## config.mk

```make
export PLATFORM = asap7
export DESIGN_NAME = decode_queue
export DESIGN_NICKNAME = d
export VERILOG_FILES = /design/src/rtl/decode_queue.sv
export SDC_FILE = /design/constraint.sdc
export NUM_CORES = 1
export LEC_CHECK = 0
export BUFFER_PORTS_ARGS = -buffer_cell BUFx2_ASAP7_75t_R
export CORE_AREA = 1 1 18.6 10.1
export CORNER = BC
export CTS_BUF_LIST = BUFx4_ASAP7_75t_R
export DETAILED_ROUTE_END_ITERATION = 8
export DIE_AREA = 0 0 19.6 11.1
export PLACE_DENSITY_LB_ADDON = 0.12
export SLEW_MARGIN = 20
export SYNTH_ARGS = -nofsm -noshare
export SYNTH_HDL_FRONTEND = slang
export SYNTH_SLANG_ARGS = --single-unit
```

## constraint.sdc

```tcl
# times in ps, capacitances in fF
create_clock -name clk -period 460 [get_ports clk]
set_clock_uncertainty 15 [all_clocks]
set_input_delay 92 -clock clk [delete_from_list [all_inputs] [get_ports clk]]
set_output_delay 92 -clock clk [all_outputs]
set_load 0.5 [all_outputs]
```

## src/rtl/decode_queue.sv

```systemverilog
`timescale 1ns/1ps
// decode_queue: assembles a 1/2-byte instruction stream into decoded entries
// and buffers them in a small FIFO whose head is presented on registered outputs.
module decode_queue #(
    parameter int unsigned QDEPTH      = 2,
    parameter bit          SEXT_BRANCH = 1'b1
) (
    input  logic        clk,
    input  logic        rst_n,
    input  logic        flush,
    input  logic        in_valid,
    input  logic [7:0]  in_byte,
    output logic        in_ready,
    output logic        out_valid,
    input  logic        out_ready,
    output logic [7:0]  out_opcode,
    output logic [15:0] out_rhs,
    output logic [1:0]  out_len,
    output logic [3:0]  out_class,
    output logic [3:0]  count
);

    localparam int unsigned PW   = (QDEPTH > 1) ? $clog2(QDEPTH) : 1;
    localparam int unsigned MEMD = 1 << PW;
    localparam int unsigned CW   = 4;

    typedef struct packed {
        logic [7:0]  opcode;
        logic [15:0] rhs;
        logic [1:0]  len;
        logic [3:0]  cls;
    } entry_t;

    typedef enum logic {
        OPC = 1'b0,
        OPR = 1'b1
    } state_t;

    state_t          state_q, state_d;
    logic [7:0]      opc_q, opc_d;
    logic [PW-1:0]   rd_ptr_q, rd_ptr_d;
    logic [PW-1:0]   wr_ptr_q, wr_ptr_d;
    logic [CW-1:0]   count_q, count_d;
    logic            valid_q, valid_d;
    entry_t          head_q, head_d;
    entry_t          mem_q [MEMD];

    logic            pop;
    logic            push;
    logic            accept;
    entry_t          new_entry;
    logic [3:0]      opr_cls;

    // Opcode to class code map; anything unlisted is ILLEGAL.
    function automatic logic [3:0] class_of(input logic [7:0] op);
        logic [3:0] c;
        if (op == 8'h00)                          c = 4'd0;
        else if (op == 8'h01)                     c = 4'd1;
        else if (op >= 8'h03 && op <= 8'h06)      c = 4'd2;
        else if (op == 8'h07)                     c = 4'd3;
        else if (op == 8'h08)                     c = 4'd4;
        else if (op == 8'h0A)                     c = 4'd5;
        else if (op >= 8'h80 && op <= 8'h87)      c = 4'd6;
        else if (op >= 8'h90 && op <= 8'h97)      c = 4'd7;
        else if ((op >= 8'h88 && op <= 8'h8F) ||
                 (op >= 8'h98 && op <= 8'hB7))    c = 4'd8;
        else if (op >= 8'hC0 && op <= 8'hC7)      c = 4'd9;
        else if (op >= 8'hD0 && op <= 8'hD7)      c = 4'd10;
        else if (op >= 8'hF0 && op <= 8'hF7)      c = 4'd11;
        else                                      c = 4'd15;
        return c;
    endfunction

    // Pointer increment with explicit wrap so non-power-of-two storage never aliases.
    function automatic logic [PW-1:0] ptr_inc(input logic [PW-1:0] p);
        return (p == PW'(QDEPTH - 1)) ? '0 : PW'(p + 1'b1);
    endfunction

    assign out_valid  = valid_q;
    assign out_opcode = head_q.opcode;
    assign out_rhs    = head_q.rhs;
    assign out_len    = head_q.len;
    assign out_class  = head_q.cls;
    assign count      = count_q;

    // Handshake, assembler next-state, queue bookkeeping and next head entry.
    always_comb begin
        pop       = valid_q && out_ready && !flush;
        in_ready  = rst_n && !flush && ((count_q < CW'(QDEPTH)) || pop);
        accept    = in_valid && in_ready;
        state_d   = state_q;
        opc_d     = opc_q;
        push      = 1'b0;
        new_entry = '0;
        opr_cls   = class_of(opc_q);

        case (state_q)
            OPC: begin
                if (accept) begin
                    if (!in_byte[7]) begin
                        push             = 1'b1;
                        new_entry.opcode = in_byte;
                        new_entry.rhs    = 16'h0000;
                        new_entry.len    = 2'd1;
                        new_entry.cls    = class_of(in_byte);
                    end else begin
                        opc_d   = in_byte;
                        state_d = OPR;
                    end
                end
            end
            OPR: begin
                if (accept) begin
                    push             = 1'b1;
                    new_entry.opcode = opc_q;
                    new_entry.len    = 2'd2;
                    new_entry.cls    = opr_cls;
                    if (opr_cls == 4'd9 || opr_cls == 4'd10) begin
                        new_entry.rhs = {(SEXT_BRANCH ? {5{opc_q[2]}} : 5'b0),
                                         opc_q[2:0], in_byte};
                    end else begin
                        new_entry.rhs = {8'h00, in_byte};
                    end
                    state_d = OPC;
                end
            end
            default: state_d = OPC;
        endcase

        rd_ptr_d = pop  ? ptr_inc(rd_ptr_q) : rd_ptr_q;
        wr_ptr_d = push ? ptr_inc(wr_ptr_q) : wr_ptr_q;
        count_d  = count_q + CW'(push) - CW'(pop);
        valid_d  = (count_d != '0);

        // New head: empty, the entry being pushed into an otherwise empty queue,
        // or an entry already resident in storage.
        if (count_d == '0) begin
            head_d = '0;
        end else if ((count_q - CW'(pop)) == '0) begin
            head_d = new_entry;
        end else begin
            head_d = mem_q[rd_ptr_d];
        end

        if (flush) begin
            state_d  = OPC;
            opc_d    = '0;
            rd_ptr_d = '0;
            wr_ptr_d = '0;
            count_d  = '0;
            valid_d  = 1'b0;
            head_d   = '0;
        end
    end

    // State, pointer, head and storage registers.
    always_ff @(posedge clk or negedge rst_n) begin
        if (!rst_n) begin
            state_q  <= OPC;
            opc_q    <= '0;
            rd_ptr_q <= '0;
            wr_ptr_q <= '0;
            count_q  <= '0;
            valid_q  <= 1'b0;
            head_q   <= '0;
            for (int unsigned i = 0; i < MEMD; i++) begin
                mem_q[i] <= '0;
            end
        end else begin
            state_q  <= state_d;
            opc_q    <= opc_d;
            rd_ptr_q <= rd_ptr_d;
            wr_ptr_q <= wr_ptr_d;
            count_q  <= count_d;
            valid_q  <= valid_d;
            head_q   <= head_d;
            if (push) begin
                mem_q[wr_ptr_q] <= new_entry;
            end
        end
    end

endmodule

```

==> impl_metrics.csv, run 1 <==
group,metric,value,unit
place,place_ws,39.0,ps
hold_path,min_from,"mem_q[5]",
setup_path,ff2ff_path_depth,10,
grt,grt.total_usage,0.0975,
sta,fin_crit_sh,0.824,
setup_path,crit_type,"reg -> reg",
sta,finalSetupViolations,0,
job,cap_violations,0,
sta,setup_ws,80.9,ps
route,drt-total-wl,1740,microns
clock_network,cts_tree,"done",
route,wire_per_inst,2.41,microns
setup_path,crit_arrival,411,ps
setup_path,path_max_fanout,26,
die,rows,33,
final_layout,n_fill_cell,831,
synthesis,ys_seq_area_frac,0.452,
sta,min_period,379,ps
route,first_pass_iters,4,
synthesis,synth_top_cell_by_area,"DFFASRHQNx1",
place,post-dp-hpwl,1170,microns
pwr,seqPwrFrac,0.359,
hold_path,min_path_type,"reg -> reg",
pwr,leakage,41.2,nW
final_layout,nets,662,
synthesis,ys_warn_count,1,
sta,max_freq,2.64,GHz
final_layout,area_delta_synth_final,10.5,%
setup_path,reg2reg_to,"out_rhs[6]",
synthesis,syn-mean-instance-area,0.141,sq um
route,drt_iter0_drc,207,
die,die_area,218,sq um
sta,rsz0062_at_grt,"no",
setup_path,worstReg2RegStart,"count[2]",
synthesis,async_flop_share,1.00,
pwr,clockPowerShare,0.154,
final_layout,drive_gt1_frac,0.300,
clock_network,cts_inserted_buffers,9,
grt,overflow,0,
clock_network,clockBufferDepth,2,
pwr,netSwitchingPower,0.000468,W
hold_path,hold_end,"mem_q[5]",
pwr,ir_drop,3580,uV
route,remaining_drc_errors,0,
synthesis,synth_seq_cells,91,
setup_path,crit_path_start,"count[2]",
clock_network,clock_sinks,91,
clock_network,postCtsHoldBufs,0,
place,io_buffers,48,
clock_network,clk_pin_slew_worst_paths,24,ps
route,antenna_left,0,
route,vias,5655,
sta,maxSlewViolCount,0,
hold_path,whs_path_depth,2,
pwr,intPower,0.000681,W
die,start_util,0.488,
synthesis,synthCells,539,
synthesis,ys.flop_type,"DFFASRHQNx1",
setup_path,cp-end-kind,"register",
pwr,powerDensity,13600,nW/um^2
clock_network,cts-root-buf,"BUFx4",
die,fp.dieW,19.6,microns
place,place.gp.congestion,0.572,
sta,slew_headroom,0.345,
setup_path,start_kind,"register",
setup_path,cp_data_required_time,492,ps
grt,grt_pass1_wl,2670,microns
grt,grt_max_degree,96,
grt,grt_pass1_vias,5040,
pwr,pwr-share-comb,0.487,
clock_network,ctsResizeCount,0,
final_layout,diodes,0,
setup_path,r2r_slack,81,ps
die,coreArea,156,sq um
clock_network,cts_setup_buffers,0,
final_layout,final_cell_mix,"DFFASRHQNx1, TIEHIx1, INVx1",
synthesis,synthDistinctLibCells,45,
synthesis,synth_area_leaders,"DFFASRHQNx1, OA21x2, AO21x1, BUFx2, AND3x1",
die,die_y,11.1,microns
synthesis,synth_area,76.3,sq um
status,status,"finished clean",
clock_network,clk_latency,51,ps
die,ios,49,
sta,setup-tns-final,0,ps
route,avgViaCountPerCell,7.87,
pwr,power_switching_share,0.407,
clock_network,htree_levels,3,
sta,worstMarginPinSlew,210,ps
synthesis,yosysTopAreaCellShare,0.452,
sta,finalHoldViolCount,0,
## synth_stat cells (15+ instances only)
library cell and count:
AO21x1 47, DFFASRHQNx1 91, AO32x1 24, BUFx2 42
AND3x2 19, NOR2x1 16, NAND2x1 32, AND3x1 34
INVx1 63, AOI211x1 15, OA21x2 48, AND2x2 22
OA211x2 18
## final cells by class
| type | instances | area, sq um | share of cell area |
|---|---|---|---|
| multi-input cells | 333 | 34.7 | 0.412 |
| clock buffers | 9 | 0.919 | 0.0109 |
| tie cells | 91 | 3.98 | 0.0472 |
| inverters | 66 | 3.03 | 0.0360 |
| well taps | 66 | 1.92 | 0.0228 |
| flip-flops and latches | 91 | 34.5 | 0.409 |
| clock inverters | 7 | 0.904 | 0.0107 |
| repair buffers | 56 | 4.26 | 0.0505 |
## layer usage
| metal | vias to the layer above | wire length, microns | share of wire | global-route usage |
|---|---|---|---|---|
| M3 | 460 | 729 | 0.42 | 0.166 |
| M4 | 48 | 241 | 0.14 | 0.0373 |
| M1 | 2002 | - | - | - |
| M7 | - | 0 | 0 | 0 |
| M5 | 4 | 28 | 0.016 | 0.0167 |
| M2 | 3141 | 730 | 0.42 | 0.260 |
| M6 | 0 | 5 | 0.0029 | 0.00258 |
## power by group through the flow
stage / sequential, W / clock (W) / combinational [W]
finish: 0.000413 / 0.000177 / 0.000560
global route: 0.000417 / 0.000187 / 0.000585
CTS: 0.000412 / 0.000180 / 0.000558
detailed placement: 0.000420 / 0 / 0.000556
global placement: 0.000419 / 0 / 0.000553
floorplan: 0.000408 / 0 / 0.000500
## cells by family after synthesis
| group | share of synthesized area |
|---|---|
| compound gates | 0.245 |
| xor+xnor | 0.00841 |
| fa+ha+maj | 0.00268 |
| buf+inv | 0.0918 |
| flops | 0.452 |
| other cells | 0.000574 |
| simple gates | 0.199 |
## registers in the layout, indices dropped and copies added (netlist names)
signal and count:
out_opcode 8, out_rhs 11, rd_ptr_q 1, out_valid 1
mem_q 50, wr_ptr_q 1, out_len 2, opc_q 8
count 4, state_q 1, out_class 4
## worst max-delay path: stages (launching register included)
cell	delay, ps
DFFASRHQNx1	59
AND3x1	26
AO21x1	21
OA211x2	31
OA21x2	21
FAx1	18
XNOR2x2	29
XNOR2x2	23
NAND2x1	7
OR5x2	66
OA211x2	49
## worst max-delay path by stage
| stage | endpoint | slack (ps) |
|---|---|---|
| floorplan | out_class[2] | 100 |
| global placement | out_class[2] | 41 |
| detailed placement | out_class[2] | 39 |
| CTS | out_len[1] | 85 |
| global route | out_rhs[6] | 75 |
| finish | out_rhs[6] | 81 |
## through the flow
stage          instance area (sq um)  hold slack (ps)  std cells  power [W]   util
3_3_place_gp                    82.4             31.3        703   0.000972  0.527
4_1_cts                         84.2             31.7        719    0.00115  0.539
6_report                        84.2             31.4        719    0.00115  0.539
3_5_place_dp                    82.4             31.4        703   0.000976  0.527
2_1_floorplan                   80.2             29.9        629   0.000908      -
5_1_grt                         84.2             32.7        719    0.00119  0.539
No activity file was read; power rests on OpenSTA's default activity.
==> run 2, diff against run 1 <==
==> constraint.sdc (replaced) <==
# times in ps, capacitances in fF
create_clock -name clk -period 350 [get_ports clk]
set_clock_uncertainty 15 [all_clocks]
set_input_delay 70 -clock clk [delete_from_list [all_inputs] [get_ports clk]]
set_output_delay 70 -clock clk [all_outputs]
set_load 0.5 [all_outputs]
==> run 2 against run 1 <==
  * Register-to-register slack lost 65 ps
  * Die area is the same
  * Critical path type unchanged
  * Global-route usage grew 0.27 points
  * First-iteration DRC count shrank 4.8%
  * Wire length grew 2.2%
  * Via count grew 2.7%
  * Critical path depth grew 1
  * Cell count grew 2.9%
  * Design area grew 2.4%
  * Setup slack lost 65 ps
  * Critical endpoint is now out_rhs[5]
  * Sequential power grew 30%
==> impl_metrics.csv, run 2 (synthesis gave the netlist of run 1 again) <==
group,metric,value,unit
status,status,"finished clean",
die,rows,33,
setup_path,r2r_slack,16,ps
sta,rsz0062_at_grt,"no",
sta,max_freq,2.99,GHz
hold_path,min_path_type,"in -> async",
clock_network,cts_tree,"done",
setup_path,crit_path_start,"count[3]",
grt,grt_max_degree,96,
die,fp.dieW,19.6,microns
final_layout,final_core_util,0.552,
setup_path,cp-end-kind,"register",
final_layout,diodes,0,
setup_path,reg2reg_to,"out_rhs[5]",
route,drt-total-wl,1770,microns
route,first_pass_iters,4,
clock_network,clk_pin_slew_worst_paths,23,ps
final_layout,final_cell_mix,"DFFASRHQNx1, TIEHIx1, INVx1",
pwr,ir_drop,5640,uV
clock_network,clock_sinks,91,
route,drt_iter0_drc,197,
place,io_buffers,48,
setup_path,path_max_fanout,14,
place,place.gp.congestion,0.562,
pwr,powerDensity,18000,nW/um^2
clock_network,cts_setup_buffers,0,
sta,maxSlewViolCount,0,
clock_network,postCtsHoldBufs,0,
grt,grt_pass1_wl,2760,microns
grt,grt.total_usage,0.100,
final_layout,top_register,"mem_q",
place,place_ws,-2.10,ps
setup_path,crit_type,"reg -> reg",
final_layout,largest_register_ff_count,50,
clock_network,clockBufferDepth,2,
die,die_area,218,sq um
final_layout,area_delta_synth_final,13.2,%
sta,slew_headroom,0.297,
route,avgViaCountPerCell,7.84,
place,post-dp-hpwl,1220,microns
die,ios,49,
pwr,leakage,43.7,nW
sta,worstMarginPinSlew,225,ps
sta,finalHoldViolCount,0,
clock_network,clk_latency,51,ps
die,die_y,11.1,microns
route,vias,5805,
clock_network,ctsResizeCount,0,
grt,grt_pass1_vias,5125,
setup_path,ff2ff_path_depth,11,
job,cap_violations,0,
sta,fin_crit_sh,0.956,
route,wire_per_inst,2.40,microns
place,dp_cells,724,
clock_network,cts-root-buf,"BUFx4",
final_layout,drive_gt1_frac,0.322,
die,start_util,0.488,
final_layout,finalNonFillerCells,740,
setup_path,cp_data_required_time,382,ps
sta,finalSetupViolations,0,
final_layout,nets,683,
sta,min_period,334,ps
clock_network,cts_inserted_buffers,9,
sta,setup_ws,15.6,ps
setup_path,worstReg2RegStart,"count[3]",
setup_path,start_kind,"register",
die,coreArea,156,sq um
setup_path,crit_arrival,367,ps
route,antenna_left,0,
grt,overflow,0,
route,remaining_drc_errors,0,
clock_network,htree_levels,3,
-- run 2: cell count changes in the layout (fill, tap and decap cells not counted), sizes merged --
cell / delta
BUF: +21
-- run 2: worst max path at each step --
stage	endpoint	slack (ps)	depth (start not counted)
global placement	out_rhs[5]	3	12
CTS	out_rhs[5]	16	11
global route	out_rhs[5]	8	11
detailed placement	out_rhs[5]	-2	12
floorplan	out_class[2]	12	11
finish	out_rhs[5]	16	11
-- run 2: area by class of cell --
| class | instances | area [sq um] |
|---|---|---|
| clock inverter | 7 | 0.831 |
| tap | 66 | 1.92 |
| inverter | 66 | 3.03 |
| fill | 838 | 70.1 |
| multi-input combinational | 333 | 34.7 |
| timing repair buffer | 77 | 6.39 |
| tie | 91 | 3.98 |
| sequential | 91 | 34.5 |
| clock buffer | 9 | 0.919 |
-- run 2: worst max-delay path, cell delays in order, from the launching register on --
cell	delay (ps)
DFFASRHQNx1	52
AND3x1	23
AO21x1	21
OA211x2	28
OA21x2	19
FAx1	17
XNOR2x2	29
XNOR2x2	22
NAND2x1	6
OR5x2	53
BUFx6f	24
AND3x2	16
-- run 2: per-stage QoR --
stage | hold WS (ps) | power [W] | cell area [sq um] | TNS, ps
4_1_cts | 24.0 | 0.00156 | 86.3 | 0
2_1_floorplan | 29.9 | 0.00119 | 80.2 | 0
6_report | 18.9 | 0.00156 | 86.3 | 0
3_5_place_dp | 31.7 | 0.00134 | 84.5 | -16.4
5_1_grt | 22.3 | 0.00161 | 86.3 | 0
3_3_place_gp | 31.1 | 0.00133 | 84.5 | 0
-- run 2: metal layers --
metal  wire [microns]  up-vias  track usage
M4                233       33       0.0320
M2                733     3240        0.267
M7                  0        -            0
M3                780      484        0.179
M1                  -     2044            -
M6                  0        0            0
M5                 24        4       0.0145
-- run 2: where the power goes --
part	switching (W)	total [W]	internal, W
sequential	0.0000726	0.000535	0.000463
combinational	0.000401	0.000797	0.000396
clock	0.000149	0.000224	0.0000754
==> run 3, diff against run 2 <==
--- a/config.mk
+++ b/config.mk
@@ -5,12 +5,13 @@
 export SDC_FILE = /design/constraint.sdc
 export NUM_CORES = 1
 export LEC_CHECK = 0
-export BUFFER_PORTS_ARGS = -buffer_cell BUFx2_ASAP7_75t_R
-export CORE_AREA = 1 1 18.6 10.1
+export ABC_AREA = 1
+export BUFFER_PORTS_ARGS = -buffer_cell BUFx4_ASAP7_75t_R
+export CORE_AREA = 1 1 19 10.3
 export CORNER = BC
 export CTS_BUF_LIST = BUFx4_ASAP7_75t_R
 export DETAILED_ROUTE_END_ITERATION = 8
-export DIE_AREA = 0 0 19.6 11.1
+export DIE_AREA = 0 0 20 11.3
 export PLACE_DENSITY_LB_ADDON = 0.12
 export SLEW_MARGIN = 20
 export SYNTH_ARGS = -nofsm -noshare
==> run 3 against run 2 <==
  * Wire length shrank 1.2%
  * Sequential power grew 10%
  * Critical path type unchanged
  * Register-to-register slack gained 17 ps
  * Setup slack gained 17 ps
  * Design area grew 5.6%
  * Fmax grew 5.2%
  * Combinational power grew 16%
  * Critical path depth grew 1
  * Total power grew 12%
==> impl_metrics.csv, run 3 <==
group,metric,value,unit
final_layout,diodes,0,
clock_network,postCtsHoldBufs,0,
die,rows,34,
grt,overflow,0,
setup_path,crit_type,"reg -> reg",
setup_path,crit_arrival,340,ps
grt,grt_pass1_vias,4805,
sta,hold_ws,23.5,ps
final_layout,n_fill_cell,847,
hold_path,min_path_type,"in -> async",
clock_network,cts_setup_buffers,0,
clock_network,clockBufferDepth,2,
synthesis,syn-mean-instance-area,0.139,sq um
synthesis,ys.flop_type,"DFFASRHQNx1",
final_layout,nets,717,
sta,maxSlewViolCount,0,
synthesis,async_flop_share,1.00,
synthesis,synth_comb_area_leader,"simple AND/OR/NAND/NOR gates",
sta,slew_headroom,0.364,
grt,grt.total_usage,0.0972,
die,die_area,226,sq um
pwr,leakage,43.1,nW
setup_path,path_cells,"NAND3x2 -> AOI21x1 -> NAND3x2 -> XOR2x1 -> NOR2x1 -> FAx1 -> NOR2x1 -> NOR2x1 -> OAI21x1 -> NOR2x2 -> BUFx3 -> NOR2x1",
synthesis,synth-xor-area-share,0.00828,
synthesis,synth_fa_ha_area_frac,0.00258,
synthesis,synth_seq_cells,91,
place,place_ws,13.9,ps
setup_path,cp-end-kind,"register",
grt,grt_pass1_wl,2700,microns
synthesis,ys_seq_area_frac,0.435,
final_layout,drive_gt1_frac,0.208,
clock_network,clk_pin_slew_worst_paths,25,ps
clock_network,clock_sinks,91,
place,place.gp.congestion,0.575,
synthesis,synth_top_cell_by_area,"DFFASRHQNx1",
die,start_util,0.481,
clock_network,cts_inserted_buffers,9,
setup_path,critical_path.max_stage_delay,63,ps
synthesis,yosys-top-cells-count,"DFFASRHQNx1, NOR2x1, INVx1",
sta,rsz0062_at_grt,"no",
sta,fin_crit_sh,0.908,
sta,max_freq,3.15,GHz
sta,min_period,318,ps
sta,setup-tns-final,0,ps
route,antenna_left,0,
route,vias,5543,
synthesis,synth-compound-area-share,0.222,
place,io_buffers,48,
clock_network,cts-root-buf,"BUFx4",
sta,finalSetupViolations,0,
setup_path,path_max_fanout,8,
status,status,"finished clean",
setup_path,cpMaxStageDelayCell,"DFFASRHQNx1",
synthesis,yosys.area_share.simple,0.246,
sta,finalHoldViolCount,0,
clock_network,htree_levels,3,
clock_network,cts_tree,"done",
route,remaining_drc_errors,0,
pwr,ir_drop,5480,uV
setup_path,cpMostUsedCell,"NOR2x1",
final_layout,largest_register_ff_count,50,
route,wire_per_inst,2.26,microns
die,fp.dieW,20,microns
route,drt-total-wl,1750,microns
synthesis,ys_warn_count,1,
setup_path,ff2ff_path_depth,12,
final_layout,multiInputGateArea,38.0,sq um
final_layout,top_register,"mem_q",
synthesis,synth_area,79.2,sq um
route,first_pass_iters,3,
sta,worstMarginPinSlew,204,ps
final_layout,regArea,34.5,sq um
setup_path,cp_data_required_time,372,ps
synthesis,yosysTopAreaCellShare,0.435,
clock_network,ctsResizeCount,0,
setup_path,start_kind,"register",
final_layout,area_delta_synth_final,15.0,%
synthesis,synthDistinctLibCells,35,
die,ios,49,
grt,grt_max_degree,92,
clock_network,clk_latency,51,ps
route,avgViaCountPerCell,7.14,
pwr,powerDensity,19100,nW/um^2
synthesis,synth_area_leaders,"DFFASRHQNx1, NOR2x1, AO21x1, AOI21x1, INVx1",
sta,setup_ws,32.1,ps
job,cap_violations,0,
final_layout,final_cell_mix,"DFFASRHQNx1, TIEHIx1, NOR2x1",
route,drt_iter0_drc,150,
synthesis,synthCells,569,
die,coreArea,165,sq um
synthesis,yosysMostFrequentCell,"DFFASRHQNx1",
place,post-dp-hpwl,1320,microns
die,die_y,11.3,microns
[run 3: worst paths after layout]
| kind | startpoint | endpoint | slack, ps |
|---|---|---|---|
| max in group asynchronous | rst_n | mem_q[24] | 225 |
| worst min register to register | mem_q[37] | mem_q[37] | 25 |
| worst min-delay path | rst_n | mem_q[56] | 23 |
| worst max-delay path | count[3] | out_class[3] | 32 |
| worst max register to register | count[3] | out_class[3] | 32 |
| min in group clk | in_byte[7] | mem_q[43] | 24 |
[run 3: cells by family (layout without fill, tap and decap cells)]
family / Yosys count / after routing
and+or+nand+nor: 190 / 190
AOI/OAI and AO/OA: 164 / 164
buffers and inverters: 118 / 167
DFF: 91 / 91
xor gates and xnor gates: 4 / 4
adders and majority gates: 1 / 1
other: 1 / 91
[run 3: where the power goes]
part | leakage, nW | switching [W] | total (W) | internal (W)
Combinational | 31.9 | 0.000503 | 0.000923 | 0.000420
Sequential | 10.0 | 0.0000910 | 0.000590 | 0.000499
Clock | 1.21 | 0.000150 | 0.000231 | 0.0000817
Total | 43.1 | 0.000743 | 0.00174 | 0.00100
[run 3: critical path: cells and delay by family, from the launching register on]
family                   cells  cell delay, ps
AND/OR/NAND/NOR              7             104
flip-flops                   1              63
adder cells (fa/ha/maj)      1              42
buffers and inverters        1              27
AO/OA/AOI/OAI                2              26
XOR/XNOR                     1              22
[run 3: final cells by class]
type                    instances  share of cell area
multi-input cells             359               0.417
well taps                      68              0.0218
clock buffers                  10              0.0112
clock inverters                 6              0.0109
repair buffers                 67              0.0759
inverters                      84              0.0414
tie cells                      91              0.0437
flip-flops and latches         91               0.379
[run 3: through the flow]
stage / std cells / instance area (sq um) / utilization / total power [W]
final: 776 / 91.1 / 0.554 / 0.00174
after global routing: 776 / 91.1 / 0.554 / 0.00181
after CTS: 776 / 91.1 / 0.554 / 0.00175
after detailed placement: 760 / 89.1 / 0.541 / 0.00152
after global placement: 760 / 89.1 / 0.541 / 0.00151
after floorplan: 659 / 83.2 / - / 0.00136
[run 3: layer usage]
metal	global-route usage	up-vias	wire (microns)
M1	-	2003	-
M2	0.273	3096	799
M3	0.155	410	685
M4	0.0353	34	235
M5	0.0159	0	30
M6	0	0	0
M7	0	-	0
